$ cat config.mk
export PLATFORM = asap7
export DESIGN_NAME = vend_ctrl_multi
export DESIGN_NICKNAME = d
export VERILOG_FILES = /design/src/rtl/vend_ctrl_multi.sv
export SDC_FILE = /design/constraint.sdc
export NUM_CORES = 1
export LEC_CHECK = 0
export BUFFER_PORTS_ARGS = -buffer_cell BUFx4_ASAP7_75t_R
export CAP_MARGIN = 20
export CORE_ASPECT_RATIO = 1.25
export CORE_MARGIN = 1
export CORE_UTILIZATION = 40
export CORNER = WC
export DETAILED_ROUTE_END_ITERATION = 6
export GPL_TIMING_DRIVEN = 0
export PLACE_DENSITY_LB_ADDON = 0.1
export RECOVER_POWER = 50
export SYNTH_ARGS = -nofsm -noshare
export SYNTH_HDL_FRONTEND = slang
export SYNTH_SLANG_ARGS = --single-unit
$ cat constraint.sdc
# times in ps, capacitances in fF
create_clock -name clk -period 1120 [get_ports clk]
set_clock_uncertainty 10 [all_clocks]
set_input_delay 280 -clock clk [delete_from_list [all_inputs] [get_ports clk]]
set_output_delay 280 -clock clk [all_outputs]
set_load 2 [all_outputs]
$ cat src/rtl/vend_ctrl_multi.sv
// Multi-item vending controller: coin credit, dispense with change, refund, restock and price programming.
// Optional COLLECT inactivity auto-refund is compiled in when VEND_TIMEOUT_EN is defined.
module vend_ctrl_multi #(
  parameter int NUM_ITEMS     = 4,
  parameter int ITEM_W        = 2,
  parameter int MONEY_W       = 8,
  parameter int STOCK_W       = 4,
  parameter int PRICE_DEFAULT = 20,
  parameter int TIMEOUT_CYC   = 1000
) (
  input  logic               clk,
  input  logic               reset,
  input  logic [ITEM_W-1:0]  item_sel,
  input  logic               coin_valid,
  input  logic [MONEY_W-1:0] coin_value,
  input  logic               cancel,
  input  logic               restock_valid,
  input  logic [ITEM_W-1:0]  restock_item,
  input  logic [STOCK_W-1:0] restock_qty,
  input  logic               price_wr,
  input  logic [ITEM_W-1:0]  price_item,
  input  logic [MONEY_W-1:0] price_data,
  output logic               dispense,
  output logic [ITEM_W-1:0]  dispense_item,
  output logic               change_valid,
  output logic [MONEY_W-1:0] change_amt,
  output logic               coin_reject,
  output logic [MONEY_W-1:0] money_needed,
  output logic [STOCK_W-1:0] stock_level,
  output logic               busy
);

  if (NUM_ITEMS < 2 || (2 ** ITEM_W) < NUM_ITEMS || TIMEOUT_CYC < 1) begin : g_param_check
    $error("vend_ctrl_multi: invalid parameter set");
  end

  typedef enum logic [1:0] {
    S_IDLE    = 2'd0,
    S_COLLECT = 2'd1,
    S_VEND    = 2'd2,
    S_REFUND  = 2'd3
  } state_t;

  state_t             state_q, state_d;
  logic [MONEY_W-1:0] credit_q, credit_d;
  logic [ITEM_W-1:0]  sel_q, sel_d;
  logic [MONEY_W-1:0] chg_q, chg_d;
  logic               reject_q, reject_d;

  logic [MONEY_W-1:0] price_q [NUM_ITEMS];
  logic [MONEY_W-1:0] price_d [NUM_ITEMS];
  logic [STOCK_W-1:0] stock_q [NUM_ITEMS];
  logic [STOCK_W-1:0] stock_d [NUM_ITEMS];

  logic               coin_nz;
  logic [MONEY_W:0]   coin_sum;
  logic               coin_fits;
  logic               coin_accept;
  logic [MONEY_W-1:0] price_sel;
  logic [MONEY_W-1:0] vend_chg;

  assign coin_nz     = coin_valid && (coin_value != '0);
  assign coin_sum    = {1'b0, credit_q} + {1'b0, coin_value};
  assign coin_fits   = !coin_sum[MONEY_W];
  assign coin_accept = coin_nz && coin_fits;
  assign price_sel   = price_q[sel_q];
  assign vend_chg    = credit_q - price_sel;

`ifdef VEND_TIMEOUT_EN
  localparam int TMO_W = (TIMEOUT_CYC > 1) ? $clog2(TIMEOUT_CYC) : 1;
  localparam logic [TMO_W-1:0] TMO_LAST = TMO_W'(TIMEOUT_CYC - 1);
  logic [TMO_W-1:0] tmo_q, tmo_d;
`endif

  always_comb begin
    state_d  = state_q;
    credit_d = credit_q;
    sel_d    = sel_q;
    chg_d    = chg_q;
    reject_d = 1'b0;
`ifdef VEND_TIMEOUT_EN
    tmo_d    = tmo_q;
`endif
    case (state_q)
      S_IDLE: begin
        if (coin_nz) begin
          sel_d    = item_sel;
          credit_d = coin_value;
          state_d  = (stock_q[item_sel] == '0) ? S_REFUND : S_COLLECT;
`ifdef VEND_TIMEOUT_EN
          tmo_d    = '0;
`endif
        end
      end
      S_COLLECT: begin
        if (coin_nz && !coin_fits) begin
          reject_d = 1'b1;
        end
        if (coin_accept) begin
          credit_d = coin_sum[MONEY_W-1:0];
        end
        // Compare against the updated credit so dispense follows the paying coin by one cycle.
        if (cancel) begin
          state_d = S_REFUND;
        end else if (credit_d >= price_sel) begin
          state_d = S_VEND;
`ifdef VEND_TIMEOUT_EN
        end else if (!coin_accept && tmo_q == TMO_LAST) begin
          state_d = S_REFUND;
`endif
        end
`ifdef VEND_TIMEOUT_EN
        tmo_d = coin_accept ? '0 : tmo_q + 1'b1;
`endif
      end
      S_VEND: begin
        reject_d = coin_nz;
        chg_d    = vend_chg;
        credit_d = '0;
        state_d  = S_IDLE;
      end
      S_REFUND: begin
        reject_d = coin_nz;
        chg_d    = credit_q;
        credit_d = '0;
        state_d  = S_IDLE;
      end
      default: begin
        state_d  = S_IDLE;
        credit_d = '0;
      end
    endcase
  end

  always_ff @(posedge clk or posedge reset) begin
    if (reset) begin
      state_q  <= S_IDLE;
      credit_q <= '0;
      sel_q    <= '0;
      chg_q    <= '0;
      reject_q <= 1'b0;
    end else begin
      state_q  <= state_d;
      credit_q <= credit_d;
      sel_q    <= sel_d;
      chg_q    <= chg_d;
      reject_q <= reject_d;
    end
  end

`ifdef VEND_TIMEOUT_EN
  always_ff @(posedge clk or posedge reset) begin
    if (reset) begin
      tmo_q <= '0;
    end else begin
      tmo_q <= tmo_d;
    end
  end
`endif

  // Per-slot restock (saturating) and vend decrement; prices only change while idle.
  for (genvar gi = 0; gi < NUM_ITEMS; gi++) begin : g_item
    logic               restock_hit;
    logic               vend_hit;
    logic               price_hit;
    logic [STOCK_W-1:0] add_qty;
    logic [STOCK_W:0]   stock_sum;
    logic [STOCK_W-1:0] stock_sat;

    assign restock_hit = restock_valid && (restock_item == ITEM_W'(gi));
    assign vend_hit    = (state_q == S_VEND) && (sel_q == ITEM_W'(gi));
    assign price_hit   = price_wr && (state_q == S_IDLE) && (price_item == ITEM_W'(gi));
    assign add_qty     = restock_hit ? restock_qty : '0;
    assign stock_sum   = {1'b0, stock_q[gi]} + {1'b0, add_qty};
    assign stock_sat   = stock_sum[STOCK_W] ? '1 : stock_sum[STOCK_W-1:0];
    assign stock_d[gi] = (vend_hit && stock_sat != '0) ? stock_sat - 1'b1 : stock_sat;
    assign price_d[gi] = price_hit ? price_data : price_q[gi];
  end

  always_ff @(posedge clk or posedge reset) begin
    if (reset) begin
      for (int i = 0; i < NUM_ITEMS; i++) begin
        stock_q[i] <= '0;
        price_q[i] <= MONEY_W'(PRICE_DEFAULT);
      end
    end else begin
      for (int i = 0; i < NUM_ITEMS; i++) begin
        stock_q[i] <= stock_d[i];
        price_q[i] <= price_d[i];
      end
    end
  end

  assign dispense      = (state_q == S_VEND);
  assign dispense_item = sel_q;
  assign change_valid  = (state_q == S_VEND) || (state_q == S_REFUND);
  assign change_amt    = (state_q == S_VEND)   ? vend_chg :
                         (state_q == S_REFUND) ? credit_q : chg_q;
  assign coin_reject   = reject_q;
  assign money_needed  = (state_q == S_COLLECT && price_sel > credit_q) ? price_sel - credit_q : '0;
  assign stock_level   = stock_q[item_sel];
  assign busy          = (state_q != S_IDLE);

endmodule

# After elaboration in Yosys (flattened, before gate mapping)
# Cells that the tools add are included.
[totals] wordCells=115 output_inout_bits=26 input_bits=32 regBits=69
[classes] eq_ne=14 n_addsub=11 bitwise_logic=2 mux=33 n_lt_le_gt_ge=4 reduce_logical=38
[ops] op="$mux W8" count=8
[ops] op="$mux W4" count=14
[ops] op="$pmux W8 S3" count=1
[ops] op="$logic_and A1 B1 Y1" count=21
[ops] op="$add A4 B4 Y5" count=4
[ops] op="$bmux W8 S2" count=1
[ops] op="$eq A2 B2 Y1 const B" count=8
[ops] op="$pmux W8 S2" count=1
[ops] op="$reduce_bool A4 Y1" count=4
[ops] op="$sub A4 B1 Y4 const B" count=4
[ops] op="$sub A8 B8 Y8" count=2
[ops] op="$add A8 B8 Y9" count=1
[ops] op="$bmux W4 S2" count=1
[ops] op="$eq A2 B1 Y1 const B" count=4
[ops] op="$ge A8 B8 Y1" count=1
[ops] op="$gt A8 B8 Y1" count=1
[ops] op="$logic_not A2 Y1" count=4
[ops] op="$mux W2" count=4
[ops] op="$reduce_bool A8 Y1" count=1
[ops] op="$ge A3 B3 Y1 const B" count=2
[ops] op="$not A2 Y3" count=2
[ops] op="$pmux W2 S3" count=1
[ops] op="$logic_not A4 Y1" count=1
[ops] op="$reduce_and A2 Y1" count=2
[ops] op="8 further kinds" count=9

# Logic depth before layout (Yosys ltp)
# Gate-level depths: netlist (run 1).
[logic_depth] ltp_word=9 mapped_depth=18 mapped_depth_nobuf=15

# Least setup slack after synthesis (run 1)
# Ideal clock, no wire load.
[synth_timing] path_type="register -> output" from="register sel_q[0], in the netlist dispense_item[0]" to="output change_amt[7]" n_path_buf=3 setup_slack_ps=24.0 stages_incl_launch_ff=19 arrival_time_ps=806.0 t_required_ps=830.0 cell_sequence="DFFASRHQNx1 -> BUFx3 -> BUFx6f -> BUFx2 -> NAND2x1 -> OA211x2 -> AO21x1 -> NAND2x1 -> FAx1 -> FAx1 -> INVx1 -> OA31x2 -> OA31x2 -> MAJx2 -> MAJx2 -> XOR2x2 -> AND2x2 -> XNOR2x2 -> OA21x2"
[synth_between] elab_chain_cells=6
[synth_lines] item="from (decl)" line_no="46" text="logic [ITEM_W-1:0] sel_q, sel_d;"
[synth_lines] item="from (signal assigned)" line_no="145" text="sel_q <= sel_d;"
[synth_lines] item="$not A2 Y3 (implied by the code)" line_no="66" text="assign price_sel = price_q[sel_q];"
[synth_lines] item="$bmux W8 S2" line_no="66"
[synth_lines] item="$mux W8 (implied by the code) (2 in a row)" line_no="66"
[synth_lines] item="$sub A8 B8 Y8" line_no="67" text="assign vend_chg = credit_q - price_sel;"
[synth_lines] item="$mux W8" line_no="197" text="assign change_amt = (state_q == S_VEND) ? vend_chg :"
[synth_lines] item="to (decl)" line_no="26" text="output logic [MONEY_W-1:0] change_amt,"
# Every way passes these cells. The select of a mux whose other input is x is not followed.

# Final worst setup path (run 1)
# Ends and elaborated chain as after synthesis.

==> results of run 1 <==
## what timing repair did
action / in CTS / in global routing
resized for setup: 15 / 2
pin swaps: 11 / 10
endpoints found under the setup margin: 12 / 11
setup buffers: 14 / 4
## worst max-delay path by stage
| stage | slack, ps | depth (start not counted) | to |
|---|---|---|---|
| after detailed placement | -72 | 19 | change_amt[7] |
| after global placement | -71 | 19 | change_amt[7] |
| final | -70 | 19 | change_amt[7] |
| after global routing | -99 | 19 | change_amt[7] |
| after floorplan | 24 | 18 | change_amt[7] |
| after CTS | -101 | 19 | change_amt[7] |
## kinds of logic after synthesis
logic type / after synthesis / share of synthesized area, %
XOR/XNOR: 35 / 6.808
buffers and inverters: 122 / 8.826
other: 1 / 0.05264
adder cells (fa/ha/maj): 39 / 7.387
flip-flops: 69 / 31.48
AO/OA/AOI/OAI: 192 / 25.09
AND/OR/NAND/NOR: 185 / 20.35
## placed cells by master (no fill, tap or decap), types with 6 or more instances in the layout
master / Yosys / final
INVx1_ASAP7_75t_R: 80 / 80
NAND2x1_ASAP7_75t_R: 72 / 71
DFFASRHQNx1_ASAP7_75t_R: 69 / 69
TIEHIx1_ASAP7_75t_R: 1 / 69
AO21x1_ASAP7_75t_R: 65 / 64
BUFx4_ASAP7_75t_R: 0 / 61
OA21x2_ASAP7_75t_R: 55 / 55
BUFx2_ASAP7_75t_R: 27 / 41
AND2x2_ASAP7_75t_R: 31 / 31
OA211x2_ASAP7_75t_R: 27 / 27
XNOR2x2_ASAP7_75t_R: 27 / 27
MAJx2_ASAP7_75t_R: 25 / 25
OR3x1_ASAP7_75t_R: 19 / 19
NOR2x1_ASAP7_75t_R: 16 / 16
FAx1_ASAP7_75t_R: 14 / 14
AOI21x1_ASAP7_75t_R: 12 / 12
OR2x2_ASAP7_75t_R: 11 / 11
AND3x1_ASAP7_75t_R: 12 / 11
BUFx6f_ASAP7_75t_R: 5 / 9
OAI21x1_ASAP7_75t_R: 9 / 9
OR4x1_ASAP7_75t_R: 8 / 8
BUFx3_ASAP7_75t_R: 5 / 6
## worst max-delay path, delay by kind of cell (launching register included)
family,cells,cell delay [ps]
and+or+nand+nor,3,61
xor gates and xnor gates,2,102
DFF,1,93
buffers and inverters,5,143
adders and majority gates,4,175
AOI/OAI and AO/OA,5,226
## routing by layer
metal  part of all wire [%]  GRT usage [%]  vias to the layer above
M4                      5.8          1.276                       50
M1                        -              -                     2366
M3                       54          20.24                      283
M5                      2.9          2.573                        0
M2                       38          18.98                     3588
M7                        0              0                        -
M6                        0              0                        0
## report_power, final
| part | internal, mW | leakage (nW) | switching, mW | total [mW] |
|---|---|---|---|---|
| Combinational | 0.238 | 764 | 0.191 | 0.430 |
| Clock | 0.0174 | 30.7 | 0.0257 | 0.0431 |
| Sequential | 0.0971 | 181 | 0.0185 | 0.116 |
| Total | 0.353 | 976 | 0.235 | 0.589 |
## final cells by class
type	instances	area, µm²	area share, %
inverters	83	3.762	3.795
plain buffers	38	3.937	3.972
flip-flops and latches	69	26.16	26.39
clock inverters	6	0.8748	0.8826
well taps	118	3.441	3.472
tie cells	69	3.018	3.045
multi-input cells	451	49.64	50.09
clock buffers	10	1.123	1.133
repair buffers	74	7.159	7.223
## stage by stage
stage	total power, mW	instances	setup TNS [ps]	cell area (µm²)	setup slack (ps)
2_1_floorplan	0.4586	711	0	86.07	24.04
3_3_place_gp	0.5261	883	-71.16	95.02	-71.16
6_report	0.5893	918	-394.5	99.11	-69.54
3_5_place_dp	0.5280	886	-72.17	95.89	-72.17
4_1_cts	0.5883	915	-589.7	99.51	-101.4
5_1_grt	0.6130	918	-687.2	99.11	-99.14
## state kept, by name, summed over array words and instances (netlist names)
| signal | cells |
|---|---|
| price_q | 32 |
| stock_q | 16 |
| chg_q | 8 |
| credit_q | 8 |
| dispense_item | 2 |
| state_q | 2 |
| coin_reject | 1 |
==> impl_metrics.csv, run 1 <==
group,metric,value,unit
floorplanning,chipWidth,14.89,µm
synthesis,synthesis.area,83.09,µm²
cts,clock_sink_count,69,
synthesis,synth_async_sr_flop_share,100.0,%
flow_run,max_cap_viol_count,0,
drt,m2_wire_length,727,µm
timing,max_slew.worst_pin.slew,197.1,ps
timing,final_max_slew_viol_count,0,
finish,antenna_cells,0,
status,violations,"negative setup slack",
power,power.leakage,975.7,nW
cts,worstSkewPairLatency,96,ps
drt,detailedRoute.firstIterationViolations,144,
timing,relSlewSlack,38.41,%
synthesis,postSynth.topFlopCell,"DFFASRHQNx1_ASAP7_75t_R",
worst_setup_path,timing_worst_setup_path_type,"reg2out",
worst_setup_path,max_stage_delay,93,ps
worst_setup_path,critPathSlowestCell,"DFFASRHQNx1_ASAP7_75t_R",
timing,fin_crit,1190,ps
timing,fin_crit_sh,106.2,%
worst_setup_path,path_max_fanout,5,
worst_setup_path,reg2reg_setup_slack,297,ps
drt,routed_length_on_m4,113,µm
cts,clock_input_transition_at_the_sequential_cells_of_the_worst_setup_and_hold_paths,41,ps
timing,final.setup.worst_slack,-69.54,ps
finish,syn2layout_area_growth,19.28,%
global_routing,grt.overflow.total,0,
synthesis,avgSynthCellArea,0.1292,µm²
power,power_per_cell_area,5946,mW/mm²
min_path,hold_end,"chg_q[2]",
global_routing,maximum_number_of_pins_on_one_net_before_global_route_repair,24,
worst_setup_path,crit_required,830,ps
global_routing,global_route.usage.total,8.921,%
synthesis,synth_top_cell_area_share,31.48,%
worst_setup_path,critical_path_arrival,900,ps
synthesis,synth.yosys.seq_area_share,31.48,%
finish,final.fill_count,1126,
floorplanning,chipHeight,18.11,µm
place,routabilityCongestion,0.5551,
cts,cts_max_path_buffers,2,
finish,nets,841,
worst_setup_path,worst_setup_path_start_kind,"flip-flop",
power,power.ir.vdd_worst,1903,µV
floorplanning,std_cell_rows,59,
worst_setup_path,crit_start,"dispense_item[0]",
floorplanning,floorplan.die_area,269.7,µm²
timing,hold_violations,0,
drt,routed_wirelength,1936,µm
min_path,min-delay-path-class,"reg2reg",
timing,timing.fmax,840.7,MHz
timing,report.final.setup_viol,9,
drt,drt-wirelength-per-cell,2.109,µm
drt,route.detailed.drc,0,
global_routing,number_of_global_route_vias_before_repair,5927,
worst_setup_path,crit_chain,"BUFx6f, BUFx12f, BUFx12f, NAND2x1, OA211x2, AO21x2, NAND2x2, FAx1, FAx1, INVx1, OA31x2, OA31x2, MAJx2, MAJx2, XOR2x2, AND2x2, XNOR2x2, OA21x2, BUFx6f",
worst_setup_path,worstReg2RegStart,"credit_q[0]",
synthesis,yosys.area.top_type,"DFFASRHQNx1_ASAP7_75t_R",
floorplanning,coreArea,204.7,µm²
worst_setup_path,worst_setup_path_end_kind,"primary output",
cts,ctsHoldBuffers,0,
drt,routed_length_on_m3,1039,µm
synthesis,ys.warnings.count,1,
cts,clock_tree.htree_level_count,3,
synthesis,synth.area.top_cells,"DFFASRHQNx1_ASAP7_75t_R 31%, NAND2x1_ASAP7_75t_R 7.6%, AO21x1_ASAP7_75t_R 6.8%",
synthesis,syn_inst,643,
min_path,hold_path_startpoint,"chg_q[2]",
global_routing,first_pass_grt_wire_length,3070,µm
cts,tritoncts_clock_tree,"built",
cts,cts_buf_count,9,
min_path,hold-path-cell-count,1,
cts,cts_root_buf,"BUFx4_ASAP7_75t_R",
finish,post_route_cells_drive_above_1_share,40.50,%
worst_setup_path,r2r_endpoint,"state_q[0]",
floorplanning,io_pins,58,
finish,fin_util,48.41,%
status,outcome,"complete, but fails checks",
worst_setup_path,r2r_cells,15,
drt,residual_antenna_violating_net_count_after_detailed_routing,0,
drt,avgViaCountPerCell,6.849,
synthesis,synthTopCellsByCount,"80 x INVx1_ASAP7_75t_R, 72 x NAND2x1_ASAP7_75t_R, 69 x DFFASRHQNx1_ASAP7_75t_R",
timing,hold_ws,76.35,ps
synthesis,synth_cell_types,45,
place,io_buffer_count,54,
drt,route.vias.total,6287,
drt,count_of_tritonroute_iterations_in_the_first_routing_pass,4,
place,final_hpwl_dp,1488,µm
synthesis,flip_flop_and_latch_count_after_synthesis,69,
synthesis,cell_with_the_most_instances_after_synthesis,"INVx1_ASAP7_75t_R",
timing,setup_repair_after_global_routing_missed_its_margin,"true",
floorplanning,floorplan.initialDensity,40.59,%
Power figures use the tool's default switching activity.
==> run 2: changes to the inputs <==
clock period = 1115 ps   (was 1120 ps; I/O delays follow)
==> impl_metrics.csv, run 2 (synthesis gave the netlist of run 1 again) <==
group,metric,value,unit
finish,nets,841,
global_routing,maximum_number_of_pins_on_one_net_before_global_route_repair,24,
timing,hold_violations,0,
floorplanning,io_pins,58,
finish,syn2layout_area_growth,19.28,%
drt,count_of_tritonroute_iterations_in_the_first_routing_pass,4,
finish,antenna_cells,0,
cts,cts_max_path_buffers,2,
timing,setup_repair_after_global_routing_missed_its_margin,"true",
floorplanning,std_cell_rows,59,
worst_setup_path,worst_setup_path_start_kind,"flip-flop",
place,routabilityCongestion,0.5551,
timing,final.setup.worst_slack,-73.29,ps
cts,clock_tree.htree_level_count,3,
finish,layout_commonest_cell,"INVx1_ASAP7_75t_R",
timing,fin_crit_sh,106.6,%
floorplanning,chipWidth,14.89,µm
power,sw_frac_of_total,39.95,%
global_routing,global_route.usage.total,8.921,%
status,violations,"negative setup slack",
power,p_seq_share,19.6,%
power,power.ir.vdd_worst,1912,µV
min_path,hold-path-cell-count,1,
timing,timing.fmax,841.5,MHz
floorplanning,floorplan.die_area,269.7,µm²
place,dpl_worst_slack,-75.92,ps
status,outcome,"complete, but fails checks",
global_routing,number_of_global_route_vias_before_repair,5927,
drt,route.vias.total,6287,
drt,residual_antenna_violating_net_count_after_detailed_routing,0,
drt,detailedRoute.firstIterationViolations,144,
worst_setup_path,critical_path_arrival,900,ps
worst_setup_path,timing_worst_setup_path_type,"reg2out",
timing,hold_ws,76.35,ps
power,netSwitchingPower,236.5,µW
timing,final_max_slew_viol_count,0,
cts,cts_root_buf,"BUFx4_ASAP7_75t_R",
power,total_power,592.0,µW
worst_setup_path,crit_required,826,ps
flow_run,max_cap_viol_count,0,
timing,relSlewSlack,38.41,%
drt,route.detailed.drc,0,
drt,routed_wirelength,1936,µm
worst_setup_path,r2r_cells,15,
cts,clock_sink_count,69,
power,internal_power,354.5,µW
finish,top_regs,"price_q (32), stock_q (16)",
cts,worstSkewPairLatency,96,ps
place,io_buffer_count,54,
finish,largest_reg_flops,32,
floorplanning,coreArea,204.7,µm²
global_routing,grt.overflow.total,0,
worst_setup_path,worst_setup_path_end_kind,"primary output",
power,power.leakage,975.7,nW
finish,final_cell_mix,"80 x INVx1_ASAP7_75t_R, 71 x NAND2x1_ASAP7_75t_R, 69 x DFFASRHQNx1_ASAP7_75t_R, 69 x TIEHIx1_ASAP7_75t_R, 64 x AO21x1_ASAP7_75t_R",
cts,ctsHoldBuffers,0,
worst_setup_path,path_max_fanout,5,
drt,avgViaCountPerCell,6.849,
timing,report.final.setup_viol,9,
power,power.combinational.fraction,73.0,%
floorplanning,chipHeight,18.11,µm
power,power_per_cell_area,5973,mW/mm²
timing,fin_crit,1188,ps
drt,drt-wirelength-per-cell,2.109,µm
global_routing,first_pass_grt_wire_length,3070,µm
power,p_clk_share,7.3,%
place,final_hpwl_dp,1488,µm
cts,cts_buf_count,9,
min_path,min-delay-path-class,"reg2reg",
cts,tritoncts_clock_tree,"built",
floorplanning,floorplan.initialDensity,40.59,%
timing,max_slew.worst_pin.slew,197.1,ps
finish,post_route_cells_drive_above_1_share,40.50,%
finish,largest_register,"price_q",
cts,clock_input_transition_at_the_sequential_cells_of_the_worst_setup_and_hold_paths,41,ps
[run 2: cell counts in the layout (fill, tap and decap cells not counted)]
No cell type changed its count.
[run 2: worst paths after layout]
kind	from	endpoint	slack, ps
worst max-delay path	dispense_item[0]	change_amt[7]	-73
worst min-delay path	chg_q[2]	chg_q[2]	76
worst max register to register	credit_q[0]	state_q[0]	292
worst min register to register	chg_q[2]	chg_q[2]	76
max in group asynchronous	reset	price_q[18]	531
min in group asynchronous	reset	stock_q[15]	223
[run 2: through the flow]
step | cell area, µm² | util (%) | cells | setup TNS [ps]
floorplan | 86.07 | - | 711 | 0
global placement | 95.02 | 46.41 | 883 | -74.91
detailed placement | 95.89 | 46.84 | 886 | -75.92
CTS | 99.51 | 48.60 | 915 | -627.2
global route | 99.11 | 48.41 | 918 | -724.7
finish | 99.11 | 48.41 | 918 | -428.2
[run 2: area by class of cell]
type | instances | area, µm²
fill | 1126 | 105.6
multi-input combinational | 451 | 49.64
sequential | 69 | 26.16
timing repair buffer | 74 | 7.159
buffer | 38 | 3.937
inverter | 83 | 3.762
tap | 118 | 3.441
tie | 69 | 3.018
clock buffer | 10 | 1.123
clock inverter | 6 | 0.8748
[run 2: critical path, cell delays in order, from the launching register on]
cell	delay, ps
DFFASRHQNx1_ASAP7_75t_R	93
BUFx6f_ASAP7_75t_R	33
BUFx12f_ASAP7_75t_R	24
BUFx12f_ASAP7_75t_R	23
NAND2x1_ASAP7_75t_R	10
OA211x2_ASAP7_75t_R	52
AO21x2_ASAP7_75t_R	50
NAND2x2_ASAP7_75t_R	22
FAx1_ASAP7_75t_R	42
FAx1_ASAP7_75t_R	45
INVx1_ASAP7_75t_R	37
OA31x2_ASAP7_75t_R	43
OA31x2_ASAP7_75t_R	41
MAJx2_ASAP7_75t_R	45
MAJx2_ASAP7_75t_R	43
XOR2x2_ASAP7_75t_R	48
AND2x2_ASAP7_75t_R	30
XNOR2x2_ASAP7_75t_R	54
OA21x2_ASAP7_75t_R	39
BUFx6f_ASAP7_75t_R	27
[run 2: timing repair]
| action | 4_1_cts | 5_1_grt |
|---|---|---|
| resized for setup | 15 | 2 |
| pin swaps | 11 | 10 |
| endpoints found under the hold margin | 0 | 0 |
| gates cloned | 0 | 0 |
| endpoints found under the setup margin | 12 | 12 |
| setup buffers | 14 | 4 |
[run 2: layer usage]
metal / GRT usage [%] / wire length (µm) / part of all wire [%]
M2: 18.98 / 727 / 38
M3: 20.24 / 1039 / 54
M4: 1.276 / 113 / 5.8
M5: 2.573 / 56 / 2.9
M6: 0 / 0 / 0
M7: 0 / 0 / 0
[run 2: power groups by stage]
stage,sequential [mW],combinational (mW),clock (mW)
after global routing,0.118,0.452,0.0460
after CTS,0.116,0.430,0.0443
after floorplan,0.116,0.345,0
final,0.116,0.432,0.0433
after global placement,0.119,0.410,0
after detailed placement,0.118,0.412,0
==> run 3: changes to the inputs <==
ABC_AREA = 1   (was default)
==> impl_metrics.csv, run 3 <==
group,metric,value,unit
worst_setup_path,timing_worst_setup_path_type,"reg2out",
worst_setup_path,number_of_buffer_and_inverter_stages_on_the_critical_path,4,
timing,fin_crit_sh,94.81,%
floorplanning,chipWidth,15.39,µm
worst_setup_path,critical_path_cell_count,15,
finish,largest_reg_flops,32,
worst_setup_path,worst_setup_path_end_kind,"primary output",
synthesis,synth_async_sr_flop_share,100.0,%
status,outcome,"finished clean",
flow_run,max_cap_viol_count,0,
min_path,min-delay-path-class,"reg2reg",
worst_setup_path,cpLargestDelayFamily,"simple AND/OR/NAND/NOR gates",
drt,drt-wirelength-per-cell,1.972,µm
cts,clock_sink_count,69,
synthesis,avgSynthCellArea,0.1217,µm²
floorplanning,std_cell_rows,61,
global_routing,number_of_global_route_vias_before_repair,6360,
drt,route.vias.total,6469,
timing,setup_repair_after_global_routing_missed_its_margin,"false",
power,p_clk_share,6.3,%
synthesis,flip_flop_and_latch_count_after_synthesis,69,
finish,final.fill_count,1231,
timing,timing.fmax,945.9,MHz
floorplanning,floorplan.die_area,288.2,µm²
finish,post_route_cells_drive_above_1_share,23.12,%
floorplanning,chipHeight,18.73,µm
place,place_inst,983,
synthesis,yosys.area.top_type,"DFFASRHQNx1_ASAP7_75t_R",
synthesis,postSynth.topFlopCell,"DFFASRHQNx1_ASAP7_75t_R",
synthesis,synth_top_cell_area_share,29.20,%
timing,hold_ws,91.19,ps
power,power.combinational.fraction,75.1,%
floorplanning,floorplan.initialDensity,40.78,%
timing,final_max_slew_viol_count,0,
cts,clock_input_transition_at_the_sequential_cells_of_the_worst_setup_and_hold_paths,37,ps
cts,tritoncts_clock_tree,"built",
finish,top_regs,"price_q (32), stock_q (16)",
drt,routed_length_on_m3,1084,µm
place,routabilityCongestion,0.5570,
global_routing,first_pass_grt_wire_length,3121,µm
synthesis,synthesis.area,89.58,µm²
timing,fin_crit,1057,ps
power,power_per_cell_area,5912,mW/mm²
synthesis,cell_with_the_most_instances_after_synthesis,"INVx1_ASAP7_75t_R",
worst_setup_path,critPathSlowestCell,"DFFASRHQNx1_ASAP7_75t_R",
min_path,hold_path_startpoint,"price_q[21]",
synthesis,synth.area.top_cells,"DFFASRHQNx1_ASAP7_75t_R 29%, NOR2x1_ASAP7_75t_R 8.6%, AO21x1_ASAP7_75t_R 8.2%",
power,power.leakage,997.4,nW
finish,syn2layout_area_growth,15.72,%
worst_setup_path,critical_path_arrival,768,ps
finish,layout_commonest_cell,"INVx1_ASAP7_75t_R",
drt,m2_wire_length,733,µm
synthesis,synth.yosys.seq_area_share,29.20,%
worst_setup_path,worstReg2RegStart,"credit_q[1]",
power,power.ir.vdd_worst,1790,µV
worst_setup_path,crit_start,"dispense_item[0]",
place,dpl-instance-area,102.4,µm²
place,dpl_worst_slack,91.17,ps
worst_setup_path,r2r_endpoint,"state_q[0]",
timing,max_slew.worst_pin.slew,228.9,ps
cts,ctsHoldBuffers,0,
power,p_seq_share,18.6,%
cts,worstSkewPairLatency,93,ps
drt,avgViaCountPerCell,6.469,
worst_setup_path,r2r_cells,15,
finish,fin_area,103.7,µm²
power,netSwitchingPower,292.9,µW
drt,count_of_tritonroute_iterations_in_the_first_routing_pass,4,
worst_setup_path,critPathCapture,"money_needed[7]",
worst_setup_path,worst_setup_path_start_kind,"flip-flop",
worst_setup_path,reg2reg_setup_slack,334,ps
finish,post_route_non_filler_standard_cell_count,1000,
worst_setup_path,path_max_fanout,8,
cts,clock_tree.htree_level_count,3,
power,internal_power,319.0,µW
timing,relSlewSlack,28.47,%
finish,final_cell_mix,"128 x INVx1_ASAP7_75t_R, 87 x NOR2x1_ASAP7_75t_R, 84 x AO21x1_ASAP7_75t_R",
synthesis,ys.warnings.count,1,
global_routing,global_route.usage.total,8.677,%
drt,residual_antenna_violating_net_count_after_detailed_routing,0,
synthesis,syn_inst,736,
timing,final.setup.worst_slack,57.85,ps
global_routing,maximum_number_of_pins_on_one_net_before_global_route_repair,33,
drt,routed_length_on_m4,95,µm
place,final_hpwl_dp,1599,µm
global_routing,grt.overflow.total,0,
timing,fin_setup_tns,0,ps
timing,hold_violations,0,
power,sw_frac_of_total,47.79,%
power,total_power,612.9,µW
synthesis,synthTopCellsByCount,"128 x INVx1_ASAP7_75t_R, 88 x NOR2x1_ASAP7_75t_R, 84 x AO21x1_ASAP7_75t_R",
finish,nets,919,
place,io_buffer_count,55,
timing,report.final.setup_viol,0,
finish,largest_register,"price_q",
worst_setup_path,max_stage_delay,97,ps
worst_setup_path,crit_required,826,ps
finish,antenna_cells,0,
cts,cts_max_path_buffers,2,
drt,routed_wirelength,1972,µm
finish,fin_util,47.19,%
cts,cts_buf_count,9,
floorplanning,coreArea,219.7,µm²
drt,detailedRoute.firstIterationViolations,97,
cts,cts_root_buf,"BUFx4_ASAP7_75t_R",
floorplanning,io_pins,58,
drt,route.detailed.drc,0,
synthesis,synth_cell_types,42,
worst_setup_path,crit_chain,"BUFx6f, INVx4, NOR2x2, AO22x1, NOR2x1, AND2x2, FAx1, FAx1, INVx1, AO21x1, AND2x2, AO21x1, XNOR2x2, NOR2x2, BUFx4",
run 3: changes by cell type in the layout (fill, tap and decap cells not counted), moves of 21 or more:
cell and change:
NOR2x1_ASAP7_75t_R +71, INVx1_ASAP7_75t_R +48, OA21x2_ASAP7_75t_R -47, OAI21x1_ASAP7_75t_R +34, BUFx2_ASAP7_75t_R -26, OA211x2_ASAP7_75t_R -26, MAJx2_ASAP7_75t_R -21
run 3: how the worst min path moves through the flow:
stage / slack, ps / end / cells after the start
finish: 91 / price_q[21] / 2
global placement: 91 / price_q[23] / 2
detailed placement: 91 / price_q[22] / 2
global route: 94 / price_q[11] / 2
floorplan: 88 / price_q[16] / 2
CTS: 91 / price_q[22] / 2
run 3: tightest hold or removal path: stages (launching register included):
cell,delay (ps)
DFFASRHQNx1_ASAP7_75t_R,82
INVx1_ASAP7_75t_R,16
AO21x1_ASAP7_75t_R,31
run 3: power groups by stage:
stage               registers [mW]  clock network [mW]  logic (mW)
finish                       0.114              0.0387       0.460
CTS                          0.114              0.0396       0.462
detailed placement           0.117                   0       0.459
global placement             0.117                   0       0.455
floorplan                    0.115                   0       0.388
global route                 0.116              0.0415       0.483
run 3: layout make-up:
class | count | area (µm²) | share of cell area [%]
sequential | 69 | 26.16 | 25.23
tap | 122 | 3.558 | 3.432
multi-input combinational | 508 | 55.24 | 53.29
clock buffer | 11 | 1.166 | 1.125
buffer | 20 | 1.925 | 1.857
inverter | 138 | 6.269 | 6.048
timing repair buffer | 58 | 5.905 | 5.696
clock inverter | 5 | 0.4228 | 0.4079
tie | 69 | 3.018 | 2.911
run 3: repair_timing:
item                       CTS  global route
cloned                       0             0
resized for setup            0             1
setup endpoints to repair    8             6
hold endpoints to repair     0             0
setup buffers                1             0
pin swaps                    0             1
run 3: kinds of logic after synthesis:
kind of cell,after synthesis,share of synthesized area (%)
flip-flops,69,29.20
buffers and inverters,158,9.147
AND/OR/NAND/NOR,254,27.02
adder cells (fa/ha/maj),18,3.776
other,1,0.04883
XOR/XNOR,36,6.494
AO/OA/AOI/OAI,200,24.32
run 3: routing by layer:
layer,share of wire [%],GRT usage [%],vias up
M7,0,0,-
M1,-,-,2526
M6,0,0,0
M5,2.9,2.249,0
M2,37,18.62,3657
M3,55,19.54,235
M4,4.8,1.484,51
